The PDK used here is IHP SG13G2 with a modified .lib file: the timing, capacitance and power values were changed, while the .lef, .gds and wire RC files are unchanged. All results below are for the modified .lib, and differ from what the original PDK gives.

## config.mk

```make
export PLATFORM = ihp-sg13g2
export DESIGN_NAME = exec_ctrl_md_flat
export DESIGN_NICKNAME = d
export VERILOG_FILES = /design/src/rtl/exec_ctrl_md_pkg.sv /design/src/rtl/exec_ctrl_md_if.sv /design/src/rtl/exec_ctrl_md_muldiv_seq.sv /design/src/rtl/exec_ctrl_md.sv /design/src/flat_wrapper.sv
export SDC_FILE = /design/constraint.sdc
export NUM_CORES = 1
export LEC_CHECK = 0
export ABC_AREA = 1
export BUFFER_PORTS_ARGS = -buffer_cell sg13g2_buf_2
export CAP_MARGIN = 20
export CORE_MARGIN = 17
export CORE_UTILIZATION = 45
export DETAILED_ROUTE_END_ITERATION = 8
export LIB_FILES = /design/modified/sg13g2_stdcell_typ_1p20V_25C.lib
export SLEW_MARGIN = 5
export SYNTH_ARGS = -nofsm -noshare
export SYNTH_HDL_FRONTEND = slang
export SYNTH_SLANG_ARGS = --single-unit
```

## constraint.sdc

```tcl
create_clock -name clk -period 19.79 [get_ports clk]
set_input_delay 3.958 -clock clk [delete_from_list [all_inputs] [get_ports clk]]
set_output_delay 3.958 -clock clk [all_outputs]
set_load 0.05 [all_outputs]
```

## src/rtl/exec_ctrl_md_pkg.sv

```systemverilog
// exec_pkg: ALU codes, funct fields, ALU_op encodings and mult/div sequencer states
package exec_pkg;
    localparam logic [3:0] ALU_AND = 4'b0000, ALU_OR = 4'b0001, ALU_ADD = 4'b0010, ALU_SLL = 4'b0011,
        ALU_SRL = 4'b0100, ALU_SRA = 4'b0101, ALU_SUB = 4'b0110, ALU_SLT = 4'b0111,
        ALU_SLLV = 4'b1000, ALU_SRLV = 4'b1001, ALU_SRAV = 4'b1010, ALU_ADDU = 4'b1011,
        ALU_NOR = 4'b1100, ALU_XOR = 4'b1101, ALU_SUBU = 4'b1110, ALU_SLTU = 4'b1111;
    localparam logic [5:0] F_SLL = 6'b000000, F_SRL = 6'b000010, F_SRA = 6'b000011,
        F_SLLV = 6'b000100, F_SRLV = 6'b000110, F_SRAV = 6'b000111,
        F_MFHI = 6'b010000, F_MTHI = 6'b010001, F_MFLO = 6'b010010, F_MTLO = 6'b010011,
        F_MULT = 6'b011000, F_MULTU = 6'b011001, F_DIV = 6'b011010, F_DIVU = 6'b011011,
        F_ADD = 6'b100000, F_ADDU = 6'b100001, F_SUB = 6'b100010, F_SUBU = 6'b100011,
        F_AND = 6'b100100, F_OR = 6'b100101, F_XOR = 6'b100110, F_NOR = 6'b100111,
        F_SLT = 6'b101010, F_SLTU = 6'b101011;
    typedef enum logic [1:0] {AOP_MEM = 2'b00, AOP_BR = 2'b01, AOP_R = 2'b10, AOP_RSV = 2'b11} alu_op_e;
    typedef enum logic [1:0] {S_IDLE, S_RUN, S_FIX} md_state_e;
endpackage

```

## src/rtl/exec_ctrl_md_if.sv

```systemverilog
// exec_ctrl_md_if: EX-stage control bundle between the pipeline (master) and exec_ctrl_md (slave)
interface exec_ctrl_md_if #(parameter int DATA_W = 32);
    logic              valid_in, flush, md_sel, stall, div0, illegal;
    logic [5:0]        funct;
    logic [1:0]        ALU_op;
    logic [3:0]        ALU_ctrl;
    logic [DATA_W-1:0] rs_val, rt_val, md_result, hi, lo;
    modport master (output valid_in, flush, funct, ALU_op, rs_val, rt_val,
                    input ALU_ctrl, md_sel, md_result, stall, div0, illegal, hi, lo);
    modport slave (input valid_in, flush, funct, ALU_op, rs_val, rt_val,
                   output ALU_ctrl, md_sel, md_result, stall, div0, illegal, hi, lo);
endinterface

```

## src/rtl/exec_ctrl_md_muldiv_seq.sv

```systemverilog
// muldiv_seq: radix-2 iterative multiply / restoring divide on magnitudes with a final sign fix.
// The divide path only exists when DIV_EN is set (driven from EXEC_DIV_EN by the top).
module muldiv_seq import exec_pkg::*; #(
    parameter int DATA_W = 32,
    parameter int CNT_W = $clog2(DATA_W) + 1,
    parameter bit DIV_EN = 1'b0
) (
    input  logic              clk,
    input  logic              rst,
    input  logic              start_i,
    input  logic              flush_i,
    input  logic              sgn_i,
    input  logic              div_i,
    input  logic [DATA_W-1:0] a_i,
    input  logic [DATA_W-1:0] b_i,
    output logic              busy_o,
    output logic              done_o,
    output logic              div0_o,
    output logic [DATA_W-1:0] hi_o,
    output logic [DATA_W-1:0] lo_o
);
    localparam int W = DATA_W;
    md_state_e state_q, state_d;
    logic [CNT_W-1:0] cnt_q, cnt_d;
    logic [W-1:0] acc_hi_q, acc_hi_d, acc_lo_q, acc_lo_d, opd_q, opd_d;
    logic neg_p_q, neg_p_d, neg_r_q, neg_r_d, div_q, div_d;
    logic sa, sb, dv, ge;
    logic [W-1:0] mag_a, mag_b, diff;
    logic [W:0] sum, r_sh;
    logic [2*W-1:0] prod;
    assign dv = DIV_EN && div_i;
    assign sa = sgn_i & a_i[W-1];
    assign sb = sgn_i & b_i[W-1];
    assign mag_a = sa ? -a_i : a_i;
    assign mag_b = sb ? -b_i : b_i;
    // multiply keeps {acc_hi, acc_lo} as product:multiplier; divide keeps remainder:quotient
    assign sum = {1'b0, acc_hi_q} + (acc_lo_q[0] ? {1'b0, opd_q} : '0);
    assign r_sh = {acc_hi_q, acc_lo_q[W-1]};
    assign ge = r_sh >= {1'b0, opd_q};
    assign diff = r_sh[W-1:0] - opd_q;
    always_comb begin
        state_d = state_q;
        cnt_d = cnt_q;
        acc_hi_d = acc_hi_q;
        acc_lo_d = acc_lo_q;
        opd_d = opd_q;
        neg_p_d = neg_p_q;
        neg_r_d = neg_r_q;
        div_d = div_q;
        if (flush_i) state_d = S_IDLE;
        else case (state_q)
            S_IDLE: if (start_i) begin
                state_d = S_RUN;
                cnt_d = CNT_W'(W);
                acc_hi_d = '0;
                acc_lo_d = dv ? mag_a : mag_b;
                opd_d = dv ? mag_b : mag_a;
                neg_p_d = sa ^ sb;
                neg_r_d = sa;
                div_d = dv;
            end
            S_RUN: begin
                cnt_d = cnt_q - CNT_W'(1);
                state_d = cnt_q == CNT_W'(1) ? S_FIX : S_RUN;
                {acc_hi_d, acc_lo_d} = div_q ? {ge ? diff : r_sh[W-1:0], acc_lo_q[W-2:0], ge}
                                             : {sum, acc_lo_q[W-1:1]};
            end
            default: state_d = S_IDLE;
        endcase
    end
    always_ff @(posedge clk or posedge rst) begin
        if (rst) begin
            state_q <= S_IDLE;
            cnt_q <= '0;
            acc_hi_q <= '0;
            acc_lo_q <= '0;
            opd_q <= '0;
            neg_p_q <= 1'b0;
            neg_r_q <= 1'b0;
            div_q <= 1'b0;
        end else begin
            state_q <= state_d;
            cnt_q <= cnt_d;
            acc_hi_q <= acc_hi_d;
            acc_lo_q <= acc_lo_d;
            opd_q <= opd_d;
            neg_p_q <= neg_p_d;
            neg_r_q <= neg_r_d;
            div_q <= div_d;
        end
    end
    assign busy_o = state_q != S_IDLE;
    assign done_o = state_q == S_FIX && !flush_i;
    assign div0_o = done_o && div_q && opd_q == '0;
    assign prod = neg_p_q ? -{acc_hi_q, acc_lo_q} : {acc_hi_q, acc_lo_q};
    // divide by zero: quotient forced to all ones, remainder sign fix restores the raw dividend
    assign hi_o = div_q ? (neg_r_q ? -acc_hi_q : acc_hi_q) : prod[2*W-1:W];
    assign lo_o = div_q ? (opd_q == '0 ? '1 : neg_p_q ? -acc_lo_q : acc_lo_q) : prod[W-1:0];
endmodule

```

## src/rtl/exec_ctrl_md.sv

```systemverilog
// exec_ctrl_md: EX-stage ALU decode, HI/LO ownership, move instructions and mult/div stall.
// Define EXEC_DIV_EN to build the DIV/DIVU datapath; otherwise they decode as illegal.
module exec_ctrl_md import exec_pkg::*; #(
    parameter int DATA_W = 32,
    parameter int CNT_W = $clog2(DATA_W) + 1
) (
    input logic clk,
    input logic reset,
    exec_ctrl_md_if.slave bus
);
`ifdef EXEC_DIV_EN
    localparam bit DIV_EN = 1'b1;
`else
    localparam bit DIV_EN = 1'b0;
`endif
    logic [DATA_W-1:0] hi_q, hi_d, lo_q, lo_d, seq_hi, seq_lo;
    logic illegal_q, illegal_d, busy, done, div0, is_r, is_mul, is_div, start, mt_ok, r_known;
    logic [3:0] r_code;
    assign is_r = bus.ALU_op == AOP_R;
    assign is_mul = bus.funct inside {F_MULT, F_MULTU};
    assign is_div = bus.funct inside {F_DIV, F_DIVU};
    assign start = !busy && bus.valid_in && !bus.flush && is_r && (is_mul || (DIV_EN && is_div));
    assign mt_ok = !busy && bus.valid_in && is_r;
    always_comb begin
        r_code = ALU_ADD;
        r_known = 1'b1;
        case (bus.funct)
            F_ADD, F_MULT, F_MULTU, F_MFHI, F_MTHI, F_MFLO, F_MTLO: r_code = ALU_ADD;
            F_ADDU: r_code = ALU_ADDU;
            F_SUB:  r_code = ALU_SUB;
            F_SUBU: r_code = ALU_SUBU;
            F_AND:  r_code = ALU_AND;
            F_OR:   r_code = ALU_OR;
            F_XOR:  r_code = ALU_XOR;
            F_NOR:  r_code = ALU_NOR;
            F_SLT:  r_code = ALU_SLT;
            F_SLTU: r_code = ALU_SLTU;
            F_SLL:  r_code = ALU_SLL;
            F_SRL:  r_code = ALU_SRL;
            F_SRA:  r_code = ALU_SRA;
            F_SLLV: r_code = ALU_SLLV;
            F_SRLV: r_code = ALU_SRLV;
            F_SRAV: r_code = ALU_SRAV;
            F_DIV, F_DIVU: r_known = DIV_EN;
            default: r_known = 1'b0;
        endcase
    end
    always_comb begin
        illegal_d = bus.valid_in && is_r && !r_known;
        hi_d = done ? seq_hi : mt_ok && bus.funct == F_MTHI ? bus.rs_val : hi_q;
        lo_d = done ? seq_lo : mt_ok && bus.funct == F_MTLO ? bus.rs_val : lo_q;
    end
    always_ff @(posedge clk or posedge reset) begin
        if (reset) begin
            hi_q <= '0;
            lo_q <= '0;
            illegal_q <= 1'b0;
        end else begin
            hi_q <= hi_d;
            lo_q <= lo_d;
            illegal_q <= illegal_d;
        end
    end
    muldiv_seq #(.DATA_W(DATA_W), .CNT_W(CNT_W), .DIV_EN(DIV_EN)) u_seq (
        .clk(clk), .rst(reset), .start_i(start), .flush_i(bus.flush),
        .sgn_i(!bus.funct[0]), .div_i(bus.funct[1]), .a_i(bus.rs_val), .b_i(bus.rt_val),
        .busy_o(busy), .done_o(done), .div0_o(div0), .hi_o(seq_hi), .lo_o(seq_lo)
    );
    assign bus.ALU_ctrl = bus.ALU_op == AOP_BR ? ALU_SUB : is_r ? r_code : ALU_ADD;
    assign bus.md_sel = is_r && bus.funct inside {F_MFHI, F_MFLO};
    assign bus.md_result = !bus.md_sel ? '0 : bus.funct[1] ? lo_q : hi_q;
    assign bus.stall = busy || start;
    assign bus.div0 = div0;
    assign bus.illegal = illegal_q;
    assign bus.hi = hi_q;
    assign bus.lo = lo_q;
endmodule
```

## src/flat_wrapper.sv

```systemverilog
// flat-port wrapper written by rule: the top's interface ports become plain ports
module exec_ctrl_md_flat import exec_pkg::*;
#(
    parameter int DATA_W = 32,
    parameter int CNT_W = $clog2(DATA_W) + 1
)
  (clk, reset, bus_valid_in, bus_flush, bus_funct, bus_ALU_op, bus_rs_val, bus_rt_val, bus_ALU_ctrl, bus_md_sel, bus_md_result, bus_stall, bus_div0, bus_illegal, bus_hi, bus_lo);
  exec_ctrl_md_if #(.DATA_W(DATA_W)) bus_i ();
  input logic clk;
  input logic reset;
  input wire logic [$bits(bus_i.valid_in)-1:0] bus_valid_in;
  input wire logic [$bits(bus_i.flush)-1:0] bus_flush;
  input wire logic [$bits(bus_i.funct)-1:0] bus_funct;
  input wire logic [$bits(bus_i.ALU_op)-1:0] bus_ALU_op;
  input wire logic [$bits(bus_i.rs_val)-1:0] bus_rs_val;
  input wire logic [$bits(bus_i.rt_val)-1:0] bus_rt_val;
  output wire logic [$bits(bus_i.ALU_ctrl)-1:0] bus_ALU_ctrl;
  output wire logic [$bits(bus_i.md_sel)-1:0] bus_md_sel;
  output wire logic [$bits(bus_i.md_result)-1:0] bus_md_result;
  output wire logic [$bits(bus_i.stall)-1:0] bus_stall;
  output wire logic [$bits(bus_i.div0)-1:0] bus_div0;
  output wire logic [$bits(bus_i.illegal)-1:0] bus_illegal;
  output wire logic [$bits(bus_i.hi)-1:0] bus_hi;
  output wire logic [$bits(bus_i.lo)-1:0] bus_lo;
  assign bus_i.valid_in = bus_valid_in;
  assign bus_i.flush = bus_flush;
  assign bus_i.funct = bus_funct;
  assign bus_i.ALU_op = bus_ALU_op;
  assign bus_i.rs_val = bus_rs_val;
  assign bus_i.rt_val = bus_rt_val;
  assign bus_ALU_ctrl = bus_i.ALU_ctrl;
  assign bus_md_sel = bus_i.md_sel;
  assign bus_md_result = bus_i.md_result;
  assign bus_stall = bus_i.stall;
  assign bus_div0 = bus_i.div0;
  assign bus_illegal = bus_i.illegal;
  assign bus_hi = bus_i.hi;
  assign bus_lo = bus_i.lo;
  exec_ctrl_md #(.DATA_W(DATA_W), .CNT_W(CNT_W)) u_core (.clk(clk), .reset(reset), .bus(bus_i));
endmodule
```

## ihp-sg13g2_excerpts/config.mk

```make
# Excerpt of ihp-sg13g2/config.mk
# A value set with ?= is a default, which the design's own settings replace.
export DONT_USE_CELLS += \
sg13g2_lgcp_1 \
sg13g2_sighold \
sg13g2_slgcp_1 \
sg13g2_dfrbp_2
export CORE_MARGIN ?= 17.5
export PLACE_DENSITY ?= 0.65
export MIN_ROUTING_LAYER    ?= Metal2
export MAX_ROUTING_LAYER    ?= Metal5
```

## ihp-sg13g2_excerpts/tech.lef

```lef
# Excerpt of ihp-sg13g2/lef/sg13g2_tech.lef
LAYER Metal1
  TYPE ROUTING ;
  DIRECTION HORIZONTAL ;
  PITCH 0.42 ;
  WIDTH 0.16 ;
END Metal1
LAYER Metal2
  TYPE ROUTING ;
  DIRECTION VERTICAL ;
  PITCH 0.48 ;
  WIDTH 0.20 ;
END Metal2
LAYER Metal3
  TYPE ROUTING ;
  DIRECTION HORIZONTAL ;
  PITCH 0.42 ;
  WIDTH 0.20 ;
END Metal3
LAYER Metal4
  TYPE ROUTING ;
  DIRECTION VERTICAL ;
  PITCH 0.48 ;
  WIDTH 0.20 ;
END Metal4
LAYER Metal5
  TYPE ROUTING ;
  DIRECTION HORIZONTAL ;
  PITCH 0.42 ;
  WIDTH 0.20 ;
END Metal5
# Excerpt of ihp-sg13g2/lef/sg13g2_stdcell.lef
SITE CoreSite
  CLASS CORE ;
  SIZE 0.48 BY 3.78 ;
END CoreSite
```

## ihp-sg13g2_excerpts/setRC.tcl

```tcl
# Excerpt of ihp-sg13g2/setRC.tcl
# Resistance in kohm and capacitance in pF, per um of wire. Final timing uses extracted values instead.
set_layer_rc -layer Metal2 -resistance 2.53519E-03 -capacitance 1.69121E-04
set_layer_rc -layer Metal3 -resistance 1.54329E-03 -capacitance 1.82832E-04
set_layer_rc -layer Metal4 -resistance 6.31424E-04 -capacitance 1.66454E-04
set_layer_rc -layer Metal5 -resistance 6.84051E-04 -capacitance 8.57431E-05
set_wire_rc -signal -resistance 2.07259E-03 -capacitance 1.73072E-04
set_wire_rc -clock -resistance 2.48603E-03 -capacitance 1.44812E-04
```

## ihp-sg13g2_excerpts/modified/cells.lib

```liberty
/* Modified .lib (not the original IHP SG13G2 values) */
/* Excerpt of the modified library that the flow read. It holds, for a selection of cell families,
   the type with the most instances after synthesis of run 1. It also covers part of the worst setup
   path after synthesis of run 1. Some of that path's arcs have their delay table, with only the
   index points near the path's slews and loads. The other tables are samples, cut to their first
   index points. Other cells, attributes and tables are omitted. */
/* /design/modified/sg13g2_stdcell_typ_1p20V_25C.lib (modified) */
library (sg13g2_stdcell_typ_1p20V_25C) {
  delay_model : table_lookup;
  capacitive_load_unit (1,pf);
  leakage_power_unit : "1pW";
  time_unit : "1ns";
  voltage_unit : "1V";
  input_threshold_pct_fall : 50;
  input_threshold_pct_rise : 50;
  nom_voltage : 1.2;
  output_threshold_pct_fall : 50;
  output_threshold_pct_rise : 50;
  slew_lower_threshold_pct_fall : 20;
  slew_lower_threshold_pct_rise : 20;
  slew_upper_threshold_pct_fall : 80;
  slew_upper_threshold_pct_rise : 80;
  power_lut_template (POWER_7x7ds1) {
    variable_1 : input_transition_time;
    variable_2 : total_output_net_capacitance;
  }
  lu_table_template (TIMING_DELAY_7x7ds1) {
    variable_1 : input_net_transition;
    variable_2 : total_output_net_capacitance;
  }
  power_lut_template (passive_POWER_7x1ds1) {
    variable_1 : input_transition_time;
  }
  cell (sg13g2_a21oi_1) {
    area : 9.072;
    cell_leakage_power : 105.319;
    pin (Y) {
      direction : "output";
      function : "!((A1*A2)+B1)";
      timing () {
        related_pin : "A1";
        timing_sense : negative_unate;
        timing_type : combinational;
        cell_rise (TIMING_DELAY_7x7ds1) {
          index_1 ("0.0186, 0.0966, 0.174");
          index_2 ("0.001, 0.0234, 0.039");
          values ( \
            "0.0450338, 0.171555, 0.257987", \
            "0.0697419, 0.202716, 0.289554", \
            "0.0832671, 0.228914, 0.316858" \
          );
        }
      }
      internal_power () {
        related_pin : "B1";
        rise_power (POWER_7x7ds1) {
          index_1 ("0.0186, 0.0966");
          index_2 ("0.001, 0.0234, 0.039");
          values ( \
            "0.00324103, 0.00388768, 0.00382803", \
            "0.00315512, 0.00352801, 0.00359743" \
          );
        }
      }
    }
    pin (A1) {
      direction : "input";
      capacitance : 0.00331531;
    }
    pin (A2) {
      direction : "input";
      capacitance : 0.00335444;
    }
    pin (B1) {
      direction : "input";
      capacitance : 0.00316612;
    }
  }
  cell (sg13g2_and2_1) {
    area : 9.072;
    cell_leakage_power : 154.123;
    pin (X) {
      direction : "output";
      function : "(A*B)";
      timing () {
        related_pin : "A";
        timing_sense : positive_unate;
        timing_type : combinational;
        cell_rise (TIMING_DELAY_7x7ds1) {
          index_1 ("0.0186, 0.0966, 0.174");
          index_2 ("0.001, 0.0234, 0.039");
          values ( \
            "0.110717, 0.225587, 0.298571", \
            "0.164474, 0.280969, 0.353826", \
            "0.19975, 0.317626, 0.39086" \
          );
        }
      }
    }
    pin (A) {
      direction : "input";
      capacitance : 0.00305107;
    }
    pin (B) {
      direction : "input";
      capacitance : 0.00304334;
    }
  }
  cell (sg13g2_buf_1) {
    area : 7.2576;
    cell_leakage_power : 112.523;
    pin (X) {
      direction : "output";
      function : "A";
      timing () {
        related_pin : "A";
        timing_sense : positive_unate;
        timing_type : combinational;
        cell_rise (TIMING_DELAY_7x7ds1) {
          index_1 ("0.0186, 0.0966");
          index_2 ("0.001, 0.0234");
          values ( \
            "0.0467188, 0.108396", \
            "0.0779958, 0.140274" \
          );
        }
      }
    }
    pin (A) {
      direction : "input";
      capacitance : 0.00224076;
    }
  }
  cell (sg13g2_dfrbpq_1) {
    area : 48.9888;
    cell_leakage_power : 454.359;
    pin (Q) {
      direction : "output";
      function : "IQ";
      timing () {
        related_pin : "CLK";
        timing_sense : non_unate;
        timing_type : rising_edge;
        cell_rise (TIMING_DELAY_7x7ds1) {
          index_1 ("0.0186, 0.0966");
          index_2 ("0.001, 0.0234, 0.039");
          values ( \
            "0.186011, 0.263652, 0.315198", \
            "0.230721, 0.309045, 0.360729" \
          );
        }
      }
    }
    pin (CLK) {
      direction : "input";
      capacitance : 0.00296356;
      internal_power () {
        rise_power (passive_POWER_7x1ds1) {
          index_1 ("0.0186, 0.0966");
          values ( \
            "0.0161283, 0.0155643" \
          );
        }
      }
    }
    pin (D) {
      direction : "input";
      capacitance : 0.00151899;
    }
    pin (RESET_B) {
      direction : "input";
      capacitance : 0.00544273;
    }
    ff (IQ,IQN) {
      clear : "RESET_B'";
      clocked_on : "CLK";
      next_state : "D";
    }
  }
  cell (sg13g2_inv_1) {
    area : 5.4432;
    cell_leakage_power : 61.7431;
    pin (Y) {
      direction : "output";
      function : "!(A)";
      timing () {
        related_pin : "A";
        timing_sense : negative_unate;
        timing_type : combinational;
        cell_fall (TIMING_DELAY_7x7ds1) {
          index_1 ("0.0186, 0.0966, 0.174");
          index_2 ("0.001, 0.0234");
          values ( \
            "0.0296269, 0.107501", \
            "0.0591295, 0.175596", \
            "0.0751061, 0.226324" \
          );
        }
      }
    }
    pin (A) {
      direction : "input";
      capacitance : 0.0030395;
    }
  }
  cell (sg13g2_nand2_1) {
    area : 7.2576;
    cell_leakage_power : 95.8698;
    pin (Y) {
      direction : "output";
      function : "!(A*B)";
      timing () {
        related_pin : "A";
        timing_sense : negative_unate;
        timing_type : combinational;
        cell_fall (TIMING_DELAY_7x7ds1) {
          index_1 ("0.0186, 0.0966, 0.174, 0.3294");
          index_2 ("0.0234, 0.039, 0.0648");
          values ( \
            "0.202351, 0.306249, 0.477802", \
            "0.269926, 0.375189, 0.547002", \
            "0.327953, 0.44041, 0.615177", \
            "0.419163, 0.55109, 0.74245" \
          );
        }
      }
    }
    pin (A) {
      direction : "input";
      capacitance : 0.00386715;
    }
    pin (B) {
      direction : "input";
      capacitance : 0.00399068;
    }
  }
  cell (sg13g2_nor2_1) {
    area : 7.2576;
    cell_leakage_power : 132.678;
    pin (Y) {
      direction : "output";
      function : "!(A+B)";
      timing () {
        related_pin : "B";
        timing_sense : negative_unate;
        timing_type : combinational;
        cell_rise (TIMING_DELAY_7x7ds1) {
          index_1 ("0.0186, 0.0966");
          index_2 ("0.001, 0.0234");
          values ( \
            "0.0411147, 0.194745", \
            "0.0676492, 0.235698" \
          );
        }
      }
      internal_power () {
        related_pin : "B";
        rise_power (POWER_7x7ds1) {
          index_1 ("0.0186, 0.0966, 0.174");
          index_2 ("0.001, 0.0234, 0.039");
          values ( \
            "0.00285555, 0.00338965, 0.00339286", \
            "0.00274891, 0.00306585, 0.00311126", \
            "0.0029459, 0.00303757, 0.00306191" \
          );
        }
      }
    }
    pin (A) {
      direction : "input";
      capacitance : 0.00307109;
    }
    pin (B) {
      direction : "input";
      capacitance : 0.00294825;
    }
  }
  cell (sg13g2_o21ai_1) {
    area : 9.072;
    cell_leakage_power : 195.026;
    pin (Y) {
      direction : "output";
      function : "!((A1+A2)*B1)";
      timing () {
        related_pin : "A1";
        timing_sense : negative_unate;
        timing_type : combinational;
        cell_rise (TIMING_DELAY_7x7ds1) {
          index_1 ("0.0186, 0.0966");
          index_2 ("0.001, 0.0234");
          values ( \
            "0.090236, 0.301896", \
            "0.12872, 0.345643" \
          );
        }
      }
    }
    pin (A1) {
      direction : "input";
      capacitance : 0.00387728;
    }
    pin (A2) {
      direction : "input";
      capacitance : 0.00384169;
    }
    pin (B1) {
      direction : "input";
      capacitance : 0.00369107;
    }
  }
  cell (sg13g2_tielo) {
    area : 7.2576;
    cell_leakage_power : 75.7809;
    pin (L_LO) {
      direction : "output";
      function : "0";
    }
  }
  cell (sg13g2_xnor2_1) {
    area : 14.5152;
    cell_leakage_power : 183.081;
    pin (Y) {
      direction : "output";
      function : "!(A^B)";
      timing () {
        related_pin : "A";
        timing_sense : non_unate;
        timing_type : combinational;
        cell_rise (TIMING_DELAY_7x7ds1) {
          index_1 ("0.0186, 0.0966, 0.174");
          index_2 ("0.001, 0.0234, 0.039");
          values ( \
            "0.0538521, 0.184551, 0.273584", \
            "0.0811184, 0.216397, 0.30579", \
            "0.0980567, 0.243903, 0.334069" \
          );
        }
      }
    }
    pin (A) {
      direction : "input";
      capacitance : 0.00528448;
    }
    pin (B) {
      direction : "input";
      capacitance : 0.00478301;
    }
  }
}
```

(results with the modified .lib)
The excerpt's cells in the synthesized netlist of run 1

Instances and area:

| cell type                     | count | area (um^2) |
|---|---|---|
| inv_1                         | 324   | 1,763.6 |
| nor2_1                        | 293   | 2,126.5 |
| a21oi_1                       | 263   | 2,385.9 |
| dfrbpq_1                      | 170   | 8,328.1 |
| buf_1                         | 138   | 1,001.5 |
| nand2_1                       | 112   | 812.9 |
| xnor2_1                       | 78    | 1,132.2 |
| o21ai_1                       | 20    | 181.4 |
| and2_1                        | 10    | 90.7 |
| tielo                         | 1     | 7.3 |
| types not in the excerpt (21) | 471   | 4,852.9 |
| all cells                     | 1,880 | 22,683.0 |

Cell delays on the worst setup path before layout of run 1

Ideal clock, no wire load.

Path type: input to output
Input arrival: 3.9580 ns

Arcs:

| cell type | pins   | edges        | slew at the input (ns) | fanout | output load (pF) | arc delay (ns) |
|---|---|---|---|---|---|---|
| buf_1     | A to X | rise to rise | 0.0000                 | 5      | 0.0152           | 0.0783 |
| inv_1     | A to Y | rise to fall | 0.0665                 | 2      | 0.0067           | 0.0736 |
| nor2_1    | B to Y | fall to rise | 0.0533                 | 3      | 0.0112           | 0.1254 |
| inv_1     | A to Y | rise to fall | 0.1315                 | 3      | 0.0085           | 0.1105 |
| nor3_1    | C to Y | fall to rise | 0.0785                 | 3      | 0.0093           | 0.1734 |
| nor3_1    | C to Y | rise to fall | 0.1845                 | 1      | 0.0028           | 0.0798 |
| nor3_1    | C to Y | fall to rise | 0.0602                 | 1      | 0.0039           | 0.1100 |
| nand2_1   | A to Y | rise to fall | 0.1095                 | 1      | 0.0500           | 0.4595 |

Arrival time: 5.1685 ns
Required time: 15.8320 ns
Setup slack: 10.6635 ns

(results with the modified .lib)
==> impl_metrics.yaml, run 1 <==
synthesis:
  synth_ff_type: "dfrbpq_1"
  synth.area.top_cells: "dfrbpq_1 37%, a21oi_1 11%, nor2_1 9.4%"
  synth_cells: 1880
  avgSynthCellArea_um2: 12.1
  yosysSeqAreaShare_pct: 36.7
  synth_fp_nets: 1956
  synth_largest_area_cell: "dfrbpq_1"
  yosys.area.top_type_share_pct: 36.7
  netlist_area_um2: 22700
  yosysMostFrequentCell: "inv_1"
  ys_seq_elements: 170
  synth_common_cells: "324 x inv_1, 293 x nor2_1, 263 x a21oi_1"
  yosysWarnings: 1
  ys_types: 31
sta:
  finalCritPeriodShare_pct: 48.1
  timing.setup.tns_ps: 0
  drv_fanout: 1
  tightest_slew_ps: 684
  layout_setup_ws_ps: 10260
  slew_headroom_pct: 72.7
  min_period_ps: 9530
  hold_viol: 0
  maxSlewViolCount: 0
  holdWs_ps: 368
  max_clock_freq_mhz: 105
  setup_viol: 0
  rsz0062_at_grt: "false"
  fin_skew_ps: 7.85
global_route:
  grt_max_degree: 17
  grt_first_pass_wirelength_um: 86300
  grt_pass1_vias: 12700
  grt_usage_pct: 11.1
  grt-ovfl-total: 0
  grt_antenna_before_repair: 0
final_layout:
  area_growth_pct: 13.5
  num_antenna_cells: 0
  fillers: 2981
  drive_gt1_share_pct: 12.2
  nNetsFinal: 2178
  final_cells: 2110
worst_setup_path:
  arrival_ps: 5570
  crit_buf_inv: 5
  critPathLaunchType: "input pin"
  path_delay_family: "buffers and inverters"
  critPathKind: "in -> out"
  path_cells: "buf_2 > nor2_1 > inv_1 > nor3_1 > nand2_1 > buf_1 > buf_1 > a21oi_1 > buf_2"
  required_ps: 15830
  endpoint_kind: "output pin"
  worst-path-max-fanout: 8
  timing.critical_path.slowest_stage_cell: "nand2_1"
  max_stage_delay_ps: 430
clock_tree:
  ctsResizeCount: 0
  clkLatencyLatePin_ps: 350
  cts_setup_buffers: 0
  clk_pin_slew_ps: 30
  cts_buffer_depth: 3
  cts_root_buf: "buf_8"
  cts_hold_buf: 0
  htree_levels: 5
  cts_sinks: 170
  tritoncts: "done"
  cts_buffers: 49
placement:
  placed_cells: 2051
  place_ws_ps: 10260
  dp_hpwl_um: 46800
  globalplace.congestion: 0.542
  io_buffers: 178
route:
  drtPass1Iterations: 5
  finalWirelength_um: 56900
  viasPerCell: 6.13
  post-route-drc-count: 0
  ant_nets: 0
  drt_iter0_markers: 858
  wl_per_cell_um: 26.9
  via_count: 12900
pwr:
  p_per_area_nw_per_um2: 53.0
  leakagePower_nw: 1970
  vdd_drop_max_uv: 1340
  p_total_mw: 1.36
job:
  drv_cap: 0
floorplan:
  initial_core_util_pct: 46.2
  chipHeight_um: 259
  ios: 180
  fp-row-count: 58
  dieWidth_um: 259
  die-area_um2: 66800
  core_um2: 49100
  nWellTaps: 0
outcome:
  outcome: "complete, but fails checks"
  violations: "fanout limit"
min_path:
  hp-class: "reg -> reg"
==> cells by family after synthesis <==
| family | count (synthesis) | share of synthesized area, % |
|---|---|---|
| AND/OR/NAND/NOR | 745 | 27.5 |
| XOR/XNOR | 82 | 5.25 |
| other | 1 | 0.0320 |
| AO/OA/AOI/OAI | 413 | 17.8 |
| flip-flops | 170 | 36.7 |
| buffers and inverters | 469 | 12.6 |
==> layout by cell type, fill, tap and decap left out, types with 6 or more instances in the layout <==
cell | Yosys | final
nand2b_1 | 20 | 20
inv_1 | 324 | 334
nor3_2 | 6 | 6
a21oi_1 | 263 | 263
o21ai_1 | 20 | 20
nand2_2 | 9 | 9
nor2b_1 | 110 | 110
and2_1 | 10 | 10
nor4_1 | 14 | 14
and3_1 | 9 | 9
nor3_1 | 110 | 110
nor4_2 | 7 | 7
buf_1 | 138 | 137
nor2_1 | 293 | 293
xnor2_1 | 78 | 78
nand3_1 | 37 | 37
buf_2 | 4 | 178
nand2_1 | 112 | 112
a221oi_1 | 14 | 14
a22oi_1 | 112 | 112
buf_8 | 0 | 33
dfrbpq_1 | 170 | 170
buf_16 | 1 | 16
==> worst paths after layout <==
kind                                                           start                                   end  slack (ps)  cells past startpoint
worst min register to register  u_core.u_seq.acc_lo_q[3]$_DFFE_PP0P_  u_core.u_seq.acc_lo_q[3]$_DFFE_PP0P_         370                      2
max in group asynchronous                                      reset  u_core.u_seq.acc_lo_q[1]$_DFFE_PP0P_       14600                      7
min in group asynchronous                                      reset         u_core.bus.lo[25]$_DFFE_PP0P_        4240                      3
worst min-delay path            u_core.u_seq.acc_lo_q[3]$_DFFE_PP0P_  u_core.u_seq.acc_lo_q[3]$_DFFE_PP0P_         370                      2
worst max register to register  u_core.u_seq.acc_lo_q[0]$_DFFE_PP0P_         u_core.bus.hi[31]$_DFFE_PP0P_       14710                     21
worst max-delay path                                    bus_funct[3]                      bus_md_result[3]       10260                      9
==> worst register-to-register path, stage by stage, from the launching register on <==
cell and delay [ps]:
dfrbpq_1 360, nor3_2 220, nand2_2 170, nor4_2 240
nand2_2 250, nor4_2 260, nand2_2 250, nor4_2 240
nand2_2 240, nor4_2 230, nand2_2 240, nor4_2 270
nand2_2 380, nor3_2 240, nand2_2 180, nor4_2 260
nand2_2 290, nor3_2 210, a21oi_1 130, xnor2_1 150
a21oi_1 90, inv_1 50
==> layer usage <==
layer / up-vias / track usage (%) / wire, um
Metal4: 0 / 0.239 / 2830
Metal1: 6611 / - / -
Metal5: - / 0 / 0
Metal3: 386 / 18.3 / 25700
Metal2: 5934 / 26.6 / 28300
==> through the flow <==
stage	util (%)	area (um^2)
3_5_place_dp	49.2	24200
6_report	52.4	25800
2_1_floorplan	-	22700
3_3_place_gp	49.2	24200
4_1_cts	52.4	25800
5_1_grt	52.4	25800
==> where the power goes <==
group          internal (mW)  switching [mW]
clock                  0.371           0.120
combinational         0.0557          0.0814
sequential             0.717          0.0181
total                   1.14           0.220
==> state kept, by name, summed over array words and instances, names as in the netlist <==
signal and count:
u_core.u_seq.acc_lo_q 32, u_core.bus.illegal 1, u_core.bus.lo 32, u_core.u_seq.cnt_q 6
u_core.u_seq.state_q 2, u_core.u_seq.opd_q 32, u_core.u_seq.neg_p_q 1, u_core.bus.hi 32
u_core.u_seq.acc_hi_q 32
==> final cells by class <==
type	instances	area [um^2]	share of cell area, %
Clock inverter	10	54.4	0.211
Timing Repair Buffer	315	2610	10.1
Tie cell	1	7.26	0.0282
Clock buffer	49	1500	5.84
Multi-Input combinational cell	1240	11500	44.6
Inverter	325	1770	6.88
Sequential cell	170	8330	32.3
Note: power is estimated with default switching activity, not from simulation.
==> inputs of run 2 (changes only) <==
Settings changed: PLACE_DENSITY set to 0.68.
Clock period 19.79 ns to 8.3 ns, I/O delays scaled along.
(results with the modified .lib)
==> impl_metrics.yaml, run 2 (synthesized netlist as in run 1, its figures left out) <==
worst_setup_path:
  max_stage_delay_ps: 370
  arrival_ps: 5670
  timing.rr.start: "u_core.u_seq.acc_lo_q[2]$_DFFE_PP0P_"
  path_cells: "buf_2 > nor3_1 > nand3_1 > nor2_1 > nand2_1 > nor4_1 > nand2_1 > nor4_1 > nand2_1 > nor4_1 > nand2_1 > nor2_1 > nand3_1 > nor2_1 > nand3_1 > nor3_2 > a21oi_1 > nor3_1 > a21oi_1 > inv_1"
  startpoint: "bus_rs_val[1]"
  rrSetupSlack_ps: 3450
  crit_buf_inv: 2
  path_delay_family: "simple AND/OR/NAND/NOR gates"
  critPathLaunchType: "input pin"
  timing.critical_path.slowest_stage_cell: "nor4_1"
  critPathKind: "in -> reg"
  endpoint_kind: "flop"
  worst-path-max-fanout: 5
  required_ps: 8500
  cpMostUsedCell: "nand2_1"
pwr:
  leakagePower_nw: 1970
  vdd_drop_max_uv: 3860
  p_per_area_nw_per_um2: 127
  p_total_mw: 3.26
placement:
  io_buffers: 178
  dp_hpwl_um: 46100
  globalplace.congestion: 0.541
  place_ws_ps: 2540
  place_area_um2: 24200
final_layout:
  fillers: 2968
  drive_gt1_share_pct: 12.3
  num_antenna_cells: 0
  area_growth_pct: 13.4
  final_cell_mix: "334 x inv_1, 293 x nor2_1, 263 x a21oi_1"
  final_area_um2: 25700
  final_common_cell: "inv_1"
  nNetsFinal: 2174
route:
  wl_metal3_um: 25600
  finalWirelength_um: 56300
  wl_metal2_um: 28000
  viasPerCell: 6.20
  post-route-drc-count: 0
  drtPass1Iterations: 5
  drt_iter0_markers: 815
  metal4_length_um: 2700
  wl_per_cell_um: 26.7
  ant_nets: 0
  via_count: 13100
sta:
  slew_headroom_pct: 74.4
  finalCritPeriodShare_pct: 65.9
  layout_setup_ws_ps: 2830
  max_clock_freq_mhz: 183
  setup_viol: 0
  fin_skew_ps: 7.28
  rsz0062_at_grt: "false"
  timing.setup.tns_ps: 0
  hold_viol: 0
  maxSlewViolCount: 0
  drv_fanout: 1
  tightest_slew_ps: 643
  min_period_ps: 5470
floorplan:
  dieWidth_um: 259
  core_um2: 49100
  fp-row-count: 58
  ios: 180
  chipHeight_um: 259
  nWellTaps: 0
  initial_core_util_pct: 46.2
  die-area_um2: 66800
min_path:
  hp-start: "u_core.u_seq.acc_lo_q[3]$_DFFE_PP0P_"
  hp-class: "reg -> reg"
global_route:
  grt-ovfl-total: 0
  grt_first_pass_wirelength_um: 86300
  grt_usage_pct: 11.0
  grt_antenna_before_repair: 0
  grt_max_degree: 17
  grt_pass1_vias: 12800
clock_tree:
  cts_hold_buf: 0
  tritoncts: "done"
  clkLatencyLatePin_ps: 350
  cts_sinks: 170
  clk_pin_slew_ps: 30
  cts_root_buf: "buf_8"
  ctsResizeCount: 0
  htree_levels: 5
  cts_setup_buffers: 0
  cts_buffers: 49
  cts_buffer_depth: 3
outcome:
  outcome: "complete, but fails checks"
  violations: "fanout limit"
job:
  drv_cap: 0
run 2: area by class of cell:
cell class | instances | area [um^2] | area share (%)
multi-input cells | 1240 | 11500 | 44.6
flip-flops and latches | 170 | 8330 | 32.4
repair buffers | 311 | 2580 | 10.0
inverters | 325 | 1770 | 6.88
clock buffers | 49 | 1500 | 5.85
clock inverters | 10 | 54.4 | 0.212
tie cells | 1 | 7.26 | 0.0282
run 2: path summary, 6_finish.rpt:
path                                                             end  depth (start not counted)
worst min register to register  u_core.u_seq.acc_lo_q[3]$_DFFE_PP0P_                          2
worst min-delay path            u_core.u_seq.acc_lo_q[3]$_DFFE_PP0P_                          2
worst max register to register         u_core.bus.hi[31]$_DFFE_PP0P_                         21
min in group asynchronous              u_core.bus.lo[26]$_DFFE_PP0P_                          2
max in group asynchronous       u_core.u_seq.acc_hi_q[4]$_DFFE_PP0P_                          6
worst max-delay path              u_core.u_seq.opd_q[31]$_DFFE_PP0P_                         20
run 2: worst register-to-register path: stages, from the launching register on:
cell and delay [ps]:
dfrbpq_1 260, nor3_2 170, nand2_2 170, nor4_2 230, nand2_2 240, nor4_2 230
nand2_2 240, nor4_2 250, nand2_2 240, nor4_2 240, nand2_2 250, nor4_2 250
nand2_2 360, nor3_2 230, nand2_2 180, nor4_2 240, nand2_2 290, nor3_2 220
a21oi_1 120, xnor2_1 160, a21oi_1 90, inv_1 50
run 2: layer usage:
layer,vias up,share of wire (%),global-route usage [%]
Metal4,4,4.8,0.614
Metal2,6063,50,26.1
Metal5,-,0.055,0
Metal1,6609,-,-
Metal3,377,46,18.2
run 2: per-stage QoR:
stage	hold WS [ps]	cells	util [%]
final	358	2106	52.4
after global routing	384	2106	52.4
after CTS	362	2106	52.4
after detailed placement	350	2047	49.2
after global placement	352	2047	49.2
after floorplan	335	1880	-
run 2: power by group:
| part | total [mW] | internal, mW | switching, mW |
|---|---|---|---|
| sequential | 1.75 | 1.71 | 0.0434 |
| clock | 1.18 | 0.884 | 0.292 |
| combinational | 0.326 | 0.133 | 0.193 |
| total | 3.26 | 2.73 | 0.529 |
